--- src/rtl/herculesae_vx_sha1sched.sv ---
// -----------------------------------------------------------------------------
// herculesae_vx_sha1sched
//
// SHA-1 message-schedule / round-feed engine. Accepts one 512-bit message block
// and then streams the 80 round words t2 = W[t] + K[t] (mod 2^32) to a round
// consumer over a valid/ready handshake. Each word carries a one-hot round
// function select (choose / parity / majority) and cpm = 1.
//
// The schedule expansion W[16..79] is done in place in a 16-entry circular
// buffer: the word produced for round t overwrites slot t%16 when it is
// consumed, which is exactly the slot that round t+16 will need as W[t].
//
// Ports
//   clk         in   1    clock, all state on rising edge
//   reset_n     in   1    asynchronous active-low reset
//   blk_valid   in   1    message block offered
//   blk_ready   out  1    engine can accept a block (IDLE)
//   blk_data    in   512  W[i] = blk_data[32*i+31:32*i], i = 0..15
//   flush       in   1    synchronous abort of the current block
//   w_valid     out  1    round word valid
//   w_ready     in   1    consumer accepts round word
//   w_t2        out  32   W[t] + K[t] mod 2^32
//   w_round     out  7    round index t
//   w_choose    out  1    round function select, t in 0..19
//   w_parity    out  1    round function select, t in 20..39 or 60..79
//   w_majority  out  1    round function select, t in 40..59
//   w_cpm       out  1    equals w_valid
//   w_last      out  1    w_valid and t == 79
// -----------------------------------------------------------------------------
module herculesae_vx_sha1sched #(
    parameter logic [31:0] K0 = 32'h5A827999,
    parameter logic [31:0] K1 = 32'h6ED9EBA1,
    parameter logic [31:0] K2 = 32'h8F1BBCDC,
    parameter logic [31:0] K3 = 32'hCA62C1D6
) (
    input  logic         clk,
    input  logic         reset_n,
    input  logic         blk_valid,
    output logic         blk_ready,
    input  logic [511:0] blk_data,
    input  logic         flush,
    output logic         w_valid,
    input  logic         w_ready,
    output logic [31:0]  w_t2,
    output logic [6:0]   w_round,
    output logic         w_choose,
    output logic         w_parity,
    output logic         w_majority,
    output logic         w_cpm,
    output logic         w_last
);

    typedef enum logic {
        IDLE = 1'b0,
        RUN  = 1'b1
    } state_t;

    state_t      state_q, state_d;
    logic [6:0]  t_q, t_d;

    logic [31:0] buf_q [16];

    logic [3:0]  ptr;
    logic [3:0]  ptr_m3, ptr_m8, ptr_m14;
    logic [31:0] mix;
    logic [31:0] w_cur;
    logic [31:0] k_cur;
    logic        is_run;
    logic        load_blk;
    logic        wr_en;

    // Pointer arithmetic wraps naturally in 4 bits (mod 16).
    assign ptr     = t_q[3:0];
    assign ptr_m3  = ptr - 4'd3;
    assign ptr_m8  = ptr - 4'd8;
    assign ptr_m14 = ptr - 4'd14;

    // Slot ptr still holds W[t-16] here; it becomes W[t] once consumed.
    assign mix   = buf_q[ptr_m3] ^ buf_q[ptr_m8] ^ buf_q[ptr_m14] ^ buf_q[ptr];
    assign w_cur = (t_q < 7'd16) ? buf_q[ptr] : {mix[30:0], mix[31]};

    always_comb begin
        k_cur = K3;
        if (t_q < 7'd20) begin
            k_cur = K0;
        end else if (t_q < 7'd40) begin
            k_cur = K1;
        end else if (t_q < 7'd60) begin
            k_cur = K2;
        end
    end

    assign is_run   = (state_q == RUN);
    // flush wins over both handshakes: no load, no buffer write.
    assign load_blk = (state_q == IDLE) & blk_valid & ~flush;
    assign wr_en    = is_run & w_ready & ~flush;

    // -------------------------------------------------------------------------
    // Circular W buffer, one register per slot.
    // -------------------------------------------------------------------------
    generate
        for (genvar gi = 0; gi < 16; gi++) begin : g_buf
            logic [31:0] entry_q;

            always_ff @(posedge clk or negedge reset_n) begin
                if (!reset_n) begin
                    entry_q <= 32'd0;
                end else if (load_blk) begin
                    entry_q <= blk_data[32*gi +: 32];
                end else if (wr_en && (ptr == 4'(gi))) begin
                    entry_q <= w_cur;
                end
            end

            assign buf_q[gi] = entry_q;
        end
    endgenerate

    // -------------------------------------------------------------------------
    // FSM state register
    // -------------------------------------------------------------------------
    always_ff @(posedge clk or negedge reset_n) begin
        if (!reset_n) begin
            state_q <= IDLE;
            t_q     <= 7'd0;
        end else begin
            state_q <= state_d;
            t_q     <= t_d;
        end
    end

    // -------------------------------------------------------------------------
    // Next-state logic
    // -------------------------------------------------------------------------
    always_comb begin
        state_d = state_q;
        t_d     = t_q;
        if (flush) begin
            state_d = IDLE;
            t_d     = 7'd0;
        end else begin
            case (state_q)
                IDLE: begin
                    if (blk_valid) begin
                        state_d = RUN;
                        t_d     = 7'd0;
                    end
                end
                RUN: begin
                    if (w_ready) begin
                        if (t_q == 7'd79) begin
                            state_d = IDLE;
                            t_d     = 7'd0;
                        end else begin
                            t_d = t_q + 7'd1;
                        end
                    end
                end
                default: begin
                    state_d = IDLE;
                    t_d     = 7'd0;
                end
            endcase
        end
    end

    // -------------------------------------------------------------------------
    // Outputs: functions of registered state only.
    // -------------------------------------------------------------------------
    always_comb begin
        blk_ready  = (state_q == IDLE);
        w_valid    = is_run;
        w_cpm      = is_run;
        w_round    = t_q;
        w_t2       = 32'd0;
        w_choose   = 1'b0;
        w_parity   = 1'b0;
        w_majority = 1'b0;
        w_last     = 1'b0;
        if (is_run) begin
            w_t2       = w_cur + k_cur;
            w_choose   = (t_q < 7'd20);
            w_majority = (t_q >= 7'd40) && (t_q < 7'd60);
            w_parity   = ~w_choose & ~w_majority;
            w_last     = (t_q == 7'd79);
        end
    end

endmodule

--- config.mk ---
export PLATFORM = ihp-sg13g2
export DESIGN_NAME = herculesae_vx_sha1sched
export DESIGN_NICKNAME = d
export VERILOG_FILES = /design/src/rtl/herculesae_vx_sha1sched.sv
export SDC_FILE = /design/constraint.sdc
export NUM_CORES = 2
export LEC_CHECK = 0
export BUFFER_PORTS_ARGS = -buffer_cell sg13g2_buf_2
export CORE_AREA = 35 35 408 411
export CTS_CLUSTER_DIAMETER = 50
export DETAILED_ROUTE_END_ITERATION = 6
export DIE_AREA = 0 0 443 446
export GPL_TIMING_DRIVEN = 1
export PLACE_DENSITY_LB_ADDON = 0.2
export SYNTH_ARGS = -nofsm -noshare
export SYNTH_HDL_FRONTEND = slang
export SYNTH_SLANG_ARGS = --single-unit
--- constraint.sdc ---
create_clock -name clk -period 2.8 [get_ports clk]
set_input_delay 0.28 -clock clk [delete_from_list [all_inputs] [get_ports clk]]
set_output_delay 0.28 -clock clk [all_outputs]
set_load 0.005 [all_outputs]
--- ihp-sg13g2_excerpts/config.mk ---
# Some lines of ihp-sg13g2/config.mk
# A value set with ?= is a default, which the design's own settings replace.
export DONT_USE_CELLS += \
sg13g2_lgcp_1 \
sg13g2_sighold \
sg13g2_slgcp_1 \
sg13g2_dfrbp_2
export MIN_ROUTING_LAYER    ?= Metal2
export MAX_ROUTING_LAYER    ?= Metal5
--- ihp-sg13g2_excerpts/tech.lef ---
# Some lines of ihp-sg13g2/lef/sg13g2_tech.lef
LAYER Metal2
  TYPE ROUTING ;
  DIRECTION VERTICAL ;
  PITCH 0.48 ;
  WIDTH 0.20 ;
END Metal2
LAYER Metal3
  TYPE ROUTING ;
  DIRECTION HORIZONTAL ;
  PITCH 0.42 ;
  WIDTH 0.20 ;
END Metal3
LAYER Metal4
  TYPE ROUTING ;
  DIRECTION VERTICAL ;
  PITCH 0.48 ;
  WIDTH 0.20 ;
END Metal4
LAYER Metal5
  TYPE ROUTING ;
  DIRECTION HORIZONTAL ;
  PITCH 0.42 ;
  WIDTH 0.20 ;
END Metal5
# Some lines of ihp-sg13g2/lef/sg13g2_stdcell.lef
SITE CoreSite
  CLASS CORE ;
  SIZE 0.48 BY 3.78 ;
END CoreSite
--- ihp-sg13g2_excerpts/setRC.tcl ---
# Some lines of ihp-sg13g2/setRC.tcl
# kohm/um and pF/um, for estimates until the routed wires are extracted.
set_layer_rc -layer Metal2 -resistance 2.53519E-03 -capacitance 1.69121E-04
set_layer_rc -layer Metal3 -resistance 1.54329E-03 -capacitance 1.82832E-04
set_layer_rc -layer Metal4 -resistance 6.31424E-04 -capacitance 1.66454E-04
set_layer_rc -layer Metal5 -resistance 6.84051E-04 -capacitance 8.57431E-05
set_wire_rc -signal -resistance 2.07259E-03 -capacitance 1.73072E-04
set_wire_rc -clock -resistance 2.48603E-03 -capacitance 1.44812E-04
--- ihp-sg13g2_excerpts/cells.lib ---
/* Excerpt of the cell library that the flow read, with its values unchanged. Cells: for some kinds
   of gate, the type with the most instances after synthesis. It also covers part of the worst setup
   path after synthesis. Delay tables are given for some arcs of that path. Everything else is left
   out. */
/* ihp-sg13g2/lib/sg13g2_stdcell_typ_1p20V_25C.lib */
library (sg13g2_stdcell_typ_1p20V_25C) {
  delay_model : table_lookup;
  capacitive_load_unit (1,pf);
  leakage_power_unit : "1pW";
  time_unit : "1ns";
  voltage_unit : "1V";
  nom_temperature : 25;
  nom_voltage : 1.2;
  operating_conditions (sg13g2_stdcell_typ_1p20V_25C) {
    process : 1;
    temperature : 25;
    voltage : 1.2;
  }
  lu_table_template (TIMING_DELAY_7x7ds1) {
    variable_1 : input_net_transition;
    variable_2 : total_output_net_capacitance;
  }
  cell (sg13g2_a21oi_1) {
    area : 9.072;
    cell_leakage_power : 114.477;
    pin (Y) {
      direction : "output";
      function : "!((A1*A2)+B1)";
      max_capacitance : 0.3;
    }
    pin (A1) {
      direction : "input";
      capacitance : 0.00301392;
    }
    pin (A2) {
      direction : "input";
      capacitance : 0.00304949;
    }
    pin (B1) {
      direction : "input";
      capacitance : 0.00287829;
    }
  }
  cell (sg13g2_and4_1) {
    area : 14.5152;
    pin (X) {
      direction : "output";
      function : "(A*B*C*D)";
      max_capacitance : 0.3;
      timing () {
        related_pin : "A";
        timing_sense : positive_unate;
        timing_type : combinational;
        cell_rise (TIMING_DELAY_7x7ds1) {
          index_1 ("0.0186, 0.0966, 0.174, 0.3294, 0.6408, 1.263, 2.5074");
          index_2 ("0.001, 0.0234, 0.039, 0.0648, 0.108, 0.18, 0.3");
          values ( \
            "0.113783, 0.19665, 0.242218, 0.314731, 0.434768, 0.634549, 0.966897", \
            "0.14386, 0.227413, 0.2729, 0.345443, 0.465448, 0.665044, 0.997441", \
            "0.168425, 0.252895, 0.298685, 0.371451, 0.491633, 0.691146, 1.02355", \
            "0.205512, 0.291996, 0.338017, 0.410977, 0.531537, 0.730977, 1.06367", \
            "0.258575, 0.351427, 0.397371, 0.469836, 0.589715, 0.788515, 1.12142", \
            "0.332953, 0.439785, 0.486001, 0.559043, 0.678693, 0.87797, 1.20978", \
            "0.438103, 0.566954, 0.618976, 0.693217, 0.813993, 1.01386, 1.3455" \
          );
        }
      }
    }
    pin (A) {
      direction : "input";
      capacitance : 0.00236977;
    }
    pin (B) {
      direction : "input";
      capacitance : 0.00249579;
    }
    pin (C) {
      direction : "input";
      capacitance : 0.00249119;
    }
    pin (D) {
      direction : "input";
      capacitance : 0.00249915;
    }
  }
  cell (sg13g2_mux2_1) {
    area : 18.144;
    pin (X) {
      direction : "output";
      function : "(!S*A0)+(S*A1)";
      max_capacitance : 0.3;
      timing () {
        related_pin : "A1";
        timing_sense : positive_unate;
        timing_type : combinational;
        cell_fall (TIMING_DELAY_7x7ds1) {
          index_1 ("0.0186, 0.0966, 0.174, 0.3294, 0.6408, 1.263, 2.5074");
          index_2 ("0.001, 0.0234, 0.039, 0.0648, 0.108, 0.18, 0.3");
          values ( \
            "0.0969935, 0.171768, 0.209285, 0.267736, 0.364094, 0.52397, 0.790293", \
            "0.128675, 0.204437, 0.242149, 0.300674, 0.397011, 0.557194, 0.823168", \
            "0.152699, 0.230586, 0.268573, 0.327502, 0.423945, 0.58401, 0.850178", \
            "0.188545, 0.271794, 0.310339, 0.370033, 0.467021, 0.627078, 0.893433", \
            "0.239042, 0.332715, 0.372456, 0.432614, 0.529993, 0.690466, 0.957403", \
            "0.306832, 0.41617, 0.459313, 0.521213, 0.618894, 0.779639, 1.04617", \
            "0.400154, 0.532625, 0.581955, 0.649399, 0.748703, 0.910653, 1.17651" \
          );
        }
      }
    }
    pin (A0) {
      direction : "input";
      capacitance : 0.00278055;
    }
    pin (A1) {
      direction : "input";
      capacitance : 0.00288461;
    }
    pin (S) {
      direction : "input";
      capacitance : 0.00505031;
    }
  }
  cell (sg13g2_nand2_1) {
    area : 7.2576;
    cell_leakage_power : 81.2456;
    pin (Y) {
      direction : "output";
      function : "!(A*B)";
      max_capacitance : 0.3;
    }
    pin (A) {
      direction : "input";
      capacitance : 0.00288593;
    }
    pin (B) {
      direction : "input";
      capacitance : 0.00297812;
    }
  }
  cell (sg13g2_o21ai_1) {
    area : 9.072;
    cell_leakage_power : 126.64;
    pin (Y) {
      direction : "output";
      function : "!((A1+A2)*B1)";
      max_capacitance : 0.3;
    }
    pin (A1) {
      direction : "input";
      capacitance : 0.00337155;
    }
    pin (A2) {
      direction : "input";
      capacitance : 0.0033406;
    }
    pin (B1) {
      direction : "input";
      capacitance : 0.00320963;
    }
  }
}
Word level (Yosys, flattened, before mapping) --
Cells that the tools add are included.
Word-level totals: bits in registers 520, input port bits 517, output and inout bits 46
Operators by class: add/sub/neg operators 5, magnitude comparators 9, equal/unequal tests 18, muxes and demuxes 63, bitwise gates (word level) 16, reductions and logical operators 35
Operator list (number):
- two-way mux 32 bit | 44
- binary-select mux 32 bit (select 4 bit) | 4
- XOR 32 bit | 3
- adder 32 bit | 1
- == test 4 bit, second input constant | 8
- nonzero test 2 bit | 16
- two-way mux 31 bit | 1
- two-way mux 7 bit | 4
- >= comparator 5 bit, second input constant | 4
- NOT 4 -> 5 bit | 4
- logical AND 1 bit | 17
- == test 4 x 3 -> 1 bit, second input constant | 4
- < comparator 7 x 5 -> 1 bit, second input constant | 2
- < comparator 7 x 6 -> 1 bit, second input constant | 2
- case mux 7 bit (2 select lines) | 1
- == test 4 x 2 -> 1 bit, second input constant | 2
- two-way mux 1 bit | 8
- subtractor 4 bit, second input constant | 2
- adder 7 x 1 -> 7 bit, second input constant | 1
- == test 7 bit, second input constant | 1
- >= comparator 7 x 6 -> 1 bit, second input constant | 1
- bitwise AND 1 bit | 5
- == test 4 x 1 -> 1 bit, second input constant | 1
- zero test 4 bit | 1
- 6 further kinds | 9

Longest topological paths before layout --
depth after elaboration 11, mapped depth 26, gate-level depth less buffers 15

Least setup slack after synthesis --
No wires, ideal clock.
path kind reg-to-output, start point reg t_q[0], in the netlist w_round[0], end point out w_t2[21], arrival 2811 ps, path slack -291 ps, cell stages (with the launch flop) 23, path buffers 7, cells stage by stage dfrbpq_1 -> buf_16 -> buf_16 -> mux4_1 -> mux2_1 -> mux2_1 -> buf_1 -> xnor2_1 -> nor4_1 -> or4_1 -> nor2_2 -> and4_1 -> buf_2 -> and4_1 -> a221oi_1 -> buf_4 -> a221oi_1 -> or3_1 -> buf_2 -> and3_2 -> buf_8 -> and4_1 -> or3_1
On the way: longest elaborated chain between the ends 11, elaborated cells on any way between the ends 32, classes of those cells add/sub: 4; order compare: 4; mux: 17; bitwise: 7
Ends and longest elaborated chain:
- start: declaration | line 59 | logic [6:0] t_q, t_d;
- start signal: assignment | line 128 | t_q <= t_d;
- subtractor 4 x 2 -> 4 bit or subtractor 4 bit (tied branches) | line 74, 75
- NOT 4 -> 5 bit (implied by the code) | line 79 | assign mix = buf_q[ptr_m3] ^ buf_q[ptr_m8] ^ buf_q[ptr_m14] ^ buf_q[ptr];
- binary-select mux 32 bit (select 4 bit) | line 79
- two-way mux 32 bit (implied by the code) (2 in a row) | line 79
- XOR 32 bit (3 in a row) | line 79
- two-way mux 32 bit | line 80 | assign w_cur = (t_q < 7'd16) ? buf_q[ptr] : {mix[30:0], mix[31]};
- adder 32 bit * | line 181 | w_t2 = w_cur + k_cur;
- two-way mux 32 bit * | line 180 | if (is_run) begin
- end: declaration | line 44 | output logic [31:0] w_t2,
Every way passes the cells marked *; elsewhere a longest branch is shown, timed or not. The select of a mux whose other input is x is not followed.

Worst setup path in the final report --
start point reg t_q[0], in the netlist w_round[0], end point out w_t2[24]
Same word-level chain as after synthesis.

Cells and area after synthesis, for the excerpt's cell types --
Cells by type:
- o21ai_1 | number 751, total area 6813.1 um^2
- nand2_1 | number 638, total area 4630.3 um^2
- a21oi_1 | number 530, total area 4808.2 um^2
- mux2_1 | number 287, total area 5207.3 um^2
- and4_1 | number 8, total area 116.1 um^2
- types not in the excerpt (35) | number 2723, total area 54160.9 um^2
- all cells | number 4937, total area 75736.0 um^2

Slew, load and delay along the worst setup path after synthesis --
No wires, ideal clock.
Launch: path kind reg-to-output, launch clock arrival 0.0000 ns
Arc by arc:
- dfrbpq_1 | pins CLK -> Q, transitions rise -> rise, slew at the input 0.0000 ns, fanout 3, load 0.0285 pF, arc delay 0.2266 ns
- buf_16 | pins A -> X, transitions rise -> rise, slew at the input 0.1236 ns, fanout 10, load 0.0793 pF, arc delay 0.1180 ns
- buf_16 | pins A -> X, transitions rise -> rise, slew at the input 0.0379 ns, fanout 10, load 0.0845 pF, arc delay 0.0819 ns
- mux4_1 | pins S0 -> X, transitions rise -> fall, slew at the input 0.0355 ns, fanout 1, load 0.0027 pF, arc delay 0.2097 ns
- mux2_1 | pins A0 -> X, transitions fall -> fall, slew at the input 0.0377 ns, fanout 1, load 0.0028 pF, arc delay 0.1111 ns
- mux2_1 | pins A1 -> X, transitions fall -> fall, slew at the input 0.0354 ns, fanout 1, load 0.0022 pF, arc delay 0.1080 ns
- buf_1 | pins A -> X, transitions fall -> fall, slew at the input 0.0335 ns, fanout 5, load 0.0157 pF, arc delay 0.0954 ns
- xnor2_1 | pins A -> Y, transitions fall -> rise, slew at the input 0.0576 ns, fanout 3, load 0.0111 pF, arc delay 0.1289 ns
- nor4_1 | pins A -> Y, transitions rise -> fall, slew at the input 0.1254 ns, fanout 1, load 0.0025 pF, arc delay 0.0768 ns
- or4_1 | pins B -> X, transitions fall -> fall, slew at the input 0.0488 ns, fanout 1, load 0.0055 pF, arc delay 0.2089 ns
- nor2_2 | pins B -> Y, transitions fall -> rise, slew at the input 0.0500 ns, fanout 5, load 0.0171 pF, arc delay 0.0922 ns
- and4_1 | pins C -> X, transitions rise -> rise, slew at the input 0.0913 ns, fanout 1, load 0.0027 pF, arc delay 0.1683 ns
- buf_2 | pins A -> X, transitions rise -> rise, slew at the input 0.0379 ns, fanout 3, load 0.0082 pF, arc delay 0.0764 ns
- and4_1 | pins A -> X, transitions rise -> rise, slew at the input 0.0298 ns, fanout 2, load 0.0058 pF, arc delay 0.1360 ns
- a221oi_1 | pins B1 -> Y, transitions rise -> fall, slew at the input 0.0497 ns, fanout 1, load 0.0036 pF, arc delay 0.0695 ns
- buf_4 | pins A -> X, transitions fall -> fall, slew at the input 0.0808 ns, fanout 4, load 0.0118 pF, arc delay 0.0999 ns
- a221oi_1 | pins A2 -> Y, transitions fall -> rise, slew at the input 0.0264 ns, fanout 2, load 0.0056 pF, arc delay 0.1624 ns
- or3_1 | pins B -> X, transitions rise -> rise, slew at the input 0.1425 ns, fanout 1, load 0.0027 pF, arc delay 0.1211 ns
- buf_2 | pins A -> X, transitions rise -> rise, slew at the input 0.0269 ns, fanout 3, load 0.0088 pF, arc delay 0.0720 ns
- and3_2 | pins C -> X, transitions rise -> rise, slew at the input 0.0304 ns, fanout 1, load 0.0087 pF, arc delay 0.1445 ns
- buf_8 | pins A -> X, transitions rise -> rise, slew at the input 0.0452 ns, fanout 4, load 0.0137 pF, arc delay 0.0738 ns
- and4_1 | pins C -> X, transitions rise -> rise, slew at the input 0.0217 ns, fanout 1, load 0.0026 pF, arc delay 0.1428 ns
- or3_1 | pins A -> X, transitions rise -> rise, slew at the input 0.0387 ns, fanout 1, load 0.0050 pF, arc delay 0.0872 ns
End of the path: arrival 2.8115 ns, data required time 2.5200 ns, path slack -0.2915 ns

==> qor.txt <==
status: finished with violations
failing checks: fanout limit, setup timing
CP top delay family: buffers and inverters
ys flop type: dfrbpq_1
max-fanout violation count: 1
Post-Route WL: 265,000 um
setup tns final: -25.81 ns
GPL Wtd Cong: 0.591
Crit. End Element: output port
WP data arrival: 3.70 ns
hold_ws: 0.0869 ns
initial antenna violation count: 1
Synthesized Nets: 5,454
Taps Inserted: 0
Placed Instances: 6,402
max incr delay on CP: 0.27 ns
Num CTS Buffers: 109
Reg2Reg Capture Point: g_buf[14].entry_q[13]
boundary pin count: 563
register area share after synthesis: 33.6%
clock root buffer master: buf_16
Rows: 98
# setup viols final: 29
WP data required: 2.52 ns
crit share post-route: 142%
sequential cell area: 0.0255 sq mm
wire per inst: 39.2 um
first-pass GRT wire length: 365,000 um
Reg2Reg Launch Point: w_round[0]
final hold violations: 0
Core ar.: 0.138 sq mm
Pleak: 3310 nW
Critical path buffers and inverters: 8
fin cells: 6,763
Synth cell types: 40
Max Fclk: 251 MHz
Initial Utilization: 54.8%
post-synthesis average cell area: 15.3 sq um
number of remaining DRC errors: 0
IO Port Bufs: 562
Reg clk slew, reported paths: 0.02 ns
HPWL Detailed: 216,000 um
vias per std cell: 6.85
Multi-input gate area: 0.0431 sq mm
hold_sp: blk_data[359]
fin crit period: 3.98 ns
worst slack, placed: -1.14 ns
CP max stage cell: a221oi_1
MaxCap Viol Count: 0
1st-iter DRT viols: 4,185
CTS max path bufs: 3
GRT Resource Usage Total: 16.5%
Clk Latency, worst-skew pair: 0.36 ns
most frequent CP cell: buf_1
most common cell after layout, fill and taps aside: buf_1
P per Cell Area: 339 mW/mm^2
FF-to-FF setup slack: 0.04 ns
nets: 7,213
hold depth: 3
FILL cells: 6,390
reg2reg path depth: 19
Rel. slew slack: 55.5%
final core occ: 71.1%
fin. max-slew vios: 0
GR Overflow Total: 0
Setup CP Type: register to output port
Worst Hold Path EP: g_buf[11].entry_q[7]
Die Width: 443 um
synthesized flop and latch total: 520
Antenna Diode Count: 0
CP Max Fanout: 5
CTS tree: done
yosys warns: 1
Die ar.: 0.198 sq mm
largest net degree at the start of global routing: 17
RSZ-0062 raised after global routing: true
min-delay worst type: input pin to register
worst vdd ir: 8.76 mV
share of cells above drive strength 1: 18.8%
final worst slack: -1.18 ns
Worst Setup Start Kind: register
most frequent cells in the layout: 1,310 x buf_1, 772 x buf_2, 751 x o21ai_1
Worst Skew: 0.0132 ns
die height: 446 um
Antenna Nets Post-Route: 0
total number of vias: 46,300
vias in the first global route: 44,000
gate count after technology mapping: 4,937
worst slew pin tran: 1.12 ns
Initial DRT Pass Iterations: 5
number of clock sinks: 520
Post-Synthesis Cell Area: 0.0757 sq mm
crit-path cells: buf_1 > and2_2 > buf_2 > xnor2_1 > buf_1 > nor2_1 > a221oi_1 > a21o_1 > a21o_1 > nand4_1 > buf_2 > a21oi_2 > nand4_1 > a221oi_1 > buf_4 > buf_1 > nor2_2 > o21ai_1 > buf_1 > xor2_1 > and2_1 > buf_2
Layout area overhead: 29.6%
H-Tree Level Count: 4
worst min-delay path, delay by kind of cell:
kind                   cells  cell delay (ns)
buffers and inverters      1             0.06
AND/OR/NAND/NOR            1             0.03
AO/OA/AOI/OAI              1             0.04
routing by layer:
layer | wire length [um] | GRT usage [%]
Metal5 | 1940 | 0.227
Metal4 | 22400 | 1.17
Metal3 | 126000 | 28.7
Metal2 | 114000 | 36.4
logic make-up (layout without fill, tap and decap cells):
family                    count (synthesis)  in the layout  share of synthesized area [%]
muxes                                   508            508                           18.0
buffers and inverters                   742           2568                           10.1
AOI/OAI and AO/OA                      1452           1452                           18.2
xor gates and xnor gates                223            223                           4.27
DFF                                     520            520                           33.6
and+or+nand+nor                        1492           1492                           15.8
area by class of cell:
type | instances | share of cell area [%]
clock inverter | 33 | 0.248
sequential | 520 | 25.9
inverter | 33 | 0.201
clock buffer | 145 | 6.41
multi-input combinational | 3675 | 43.9
timing repair buffer | 2357 | 23.3
through the flow:
stage,total power [mW],area (sq um)
after floorplan,18.6,76000
after global placement,21.8,87500
after detailed placement,22.0,87500
after CTS,32.5,96500
after global routing,34.2,98200
final,33.3,98200
report_power, final:
part / total (mW) / internal [mW] / switching [mW]
logic: 9.48 / 4.70 / 4.78
clock network: 10.2 / 7.22 / 3.01
registers: 13.5 / 12.3 / 1.28
total: 33.3 / 24.2 / 9.07
Yosys cell counts, types with 66 or more instances:
library cell	instances	area share, %
a21oi_1	530	6.3
mux4_1	221	11
buf_1	521	5.0
o21ai_1	751	9.0
and2_1	80	0.96
xor2_1	88	1.7
mux2_1	287	6.9
a221oi_1	66	1.3
dfrbpq_1	520	34
xnor2_1	135	2.6
nor2_1	482	4.6
nand2_1	638	6.1
a22oi_1	67	0.96
how the worst max path moves through the flow:
stage	from	end	depth (start not counted)
finish	w_round[0]	w_t2[24]	22
global route	w_round[0]	w_t2[21]	25
CTS	w_round[0]	w_t2[31]	22
detailed placement	w_round[0]	w_t2[31]	24
global placement	w_round[0]	w_t2[31]	22
floorplan	w_round[0]	w_t2[21]	22
state kept, by name, summed over array words and instances (netlist names):
name and flops:
g_buf.entry_q 512, w_cpm 1, w_round 7
timing repair:
action,4_1_cts,5_1_grt
pin swaps,90,107
resized for setup,178,176
hold endpoints to repair,35,27
hold buffers,35,27
setup endpoints to repair,163,206
setup buffers,104,71
(Power assumes the default switching activity.)
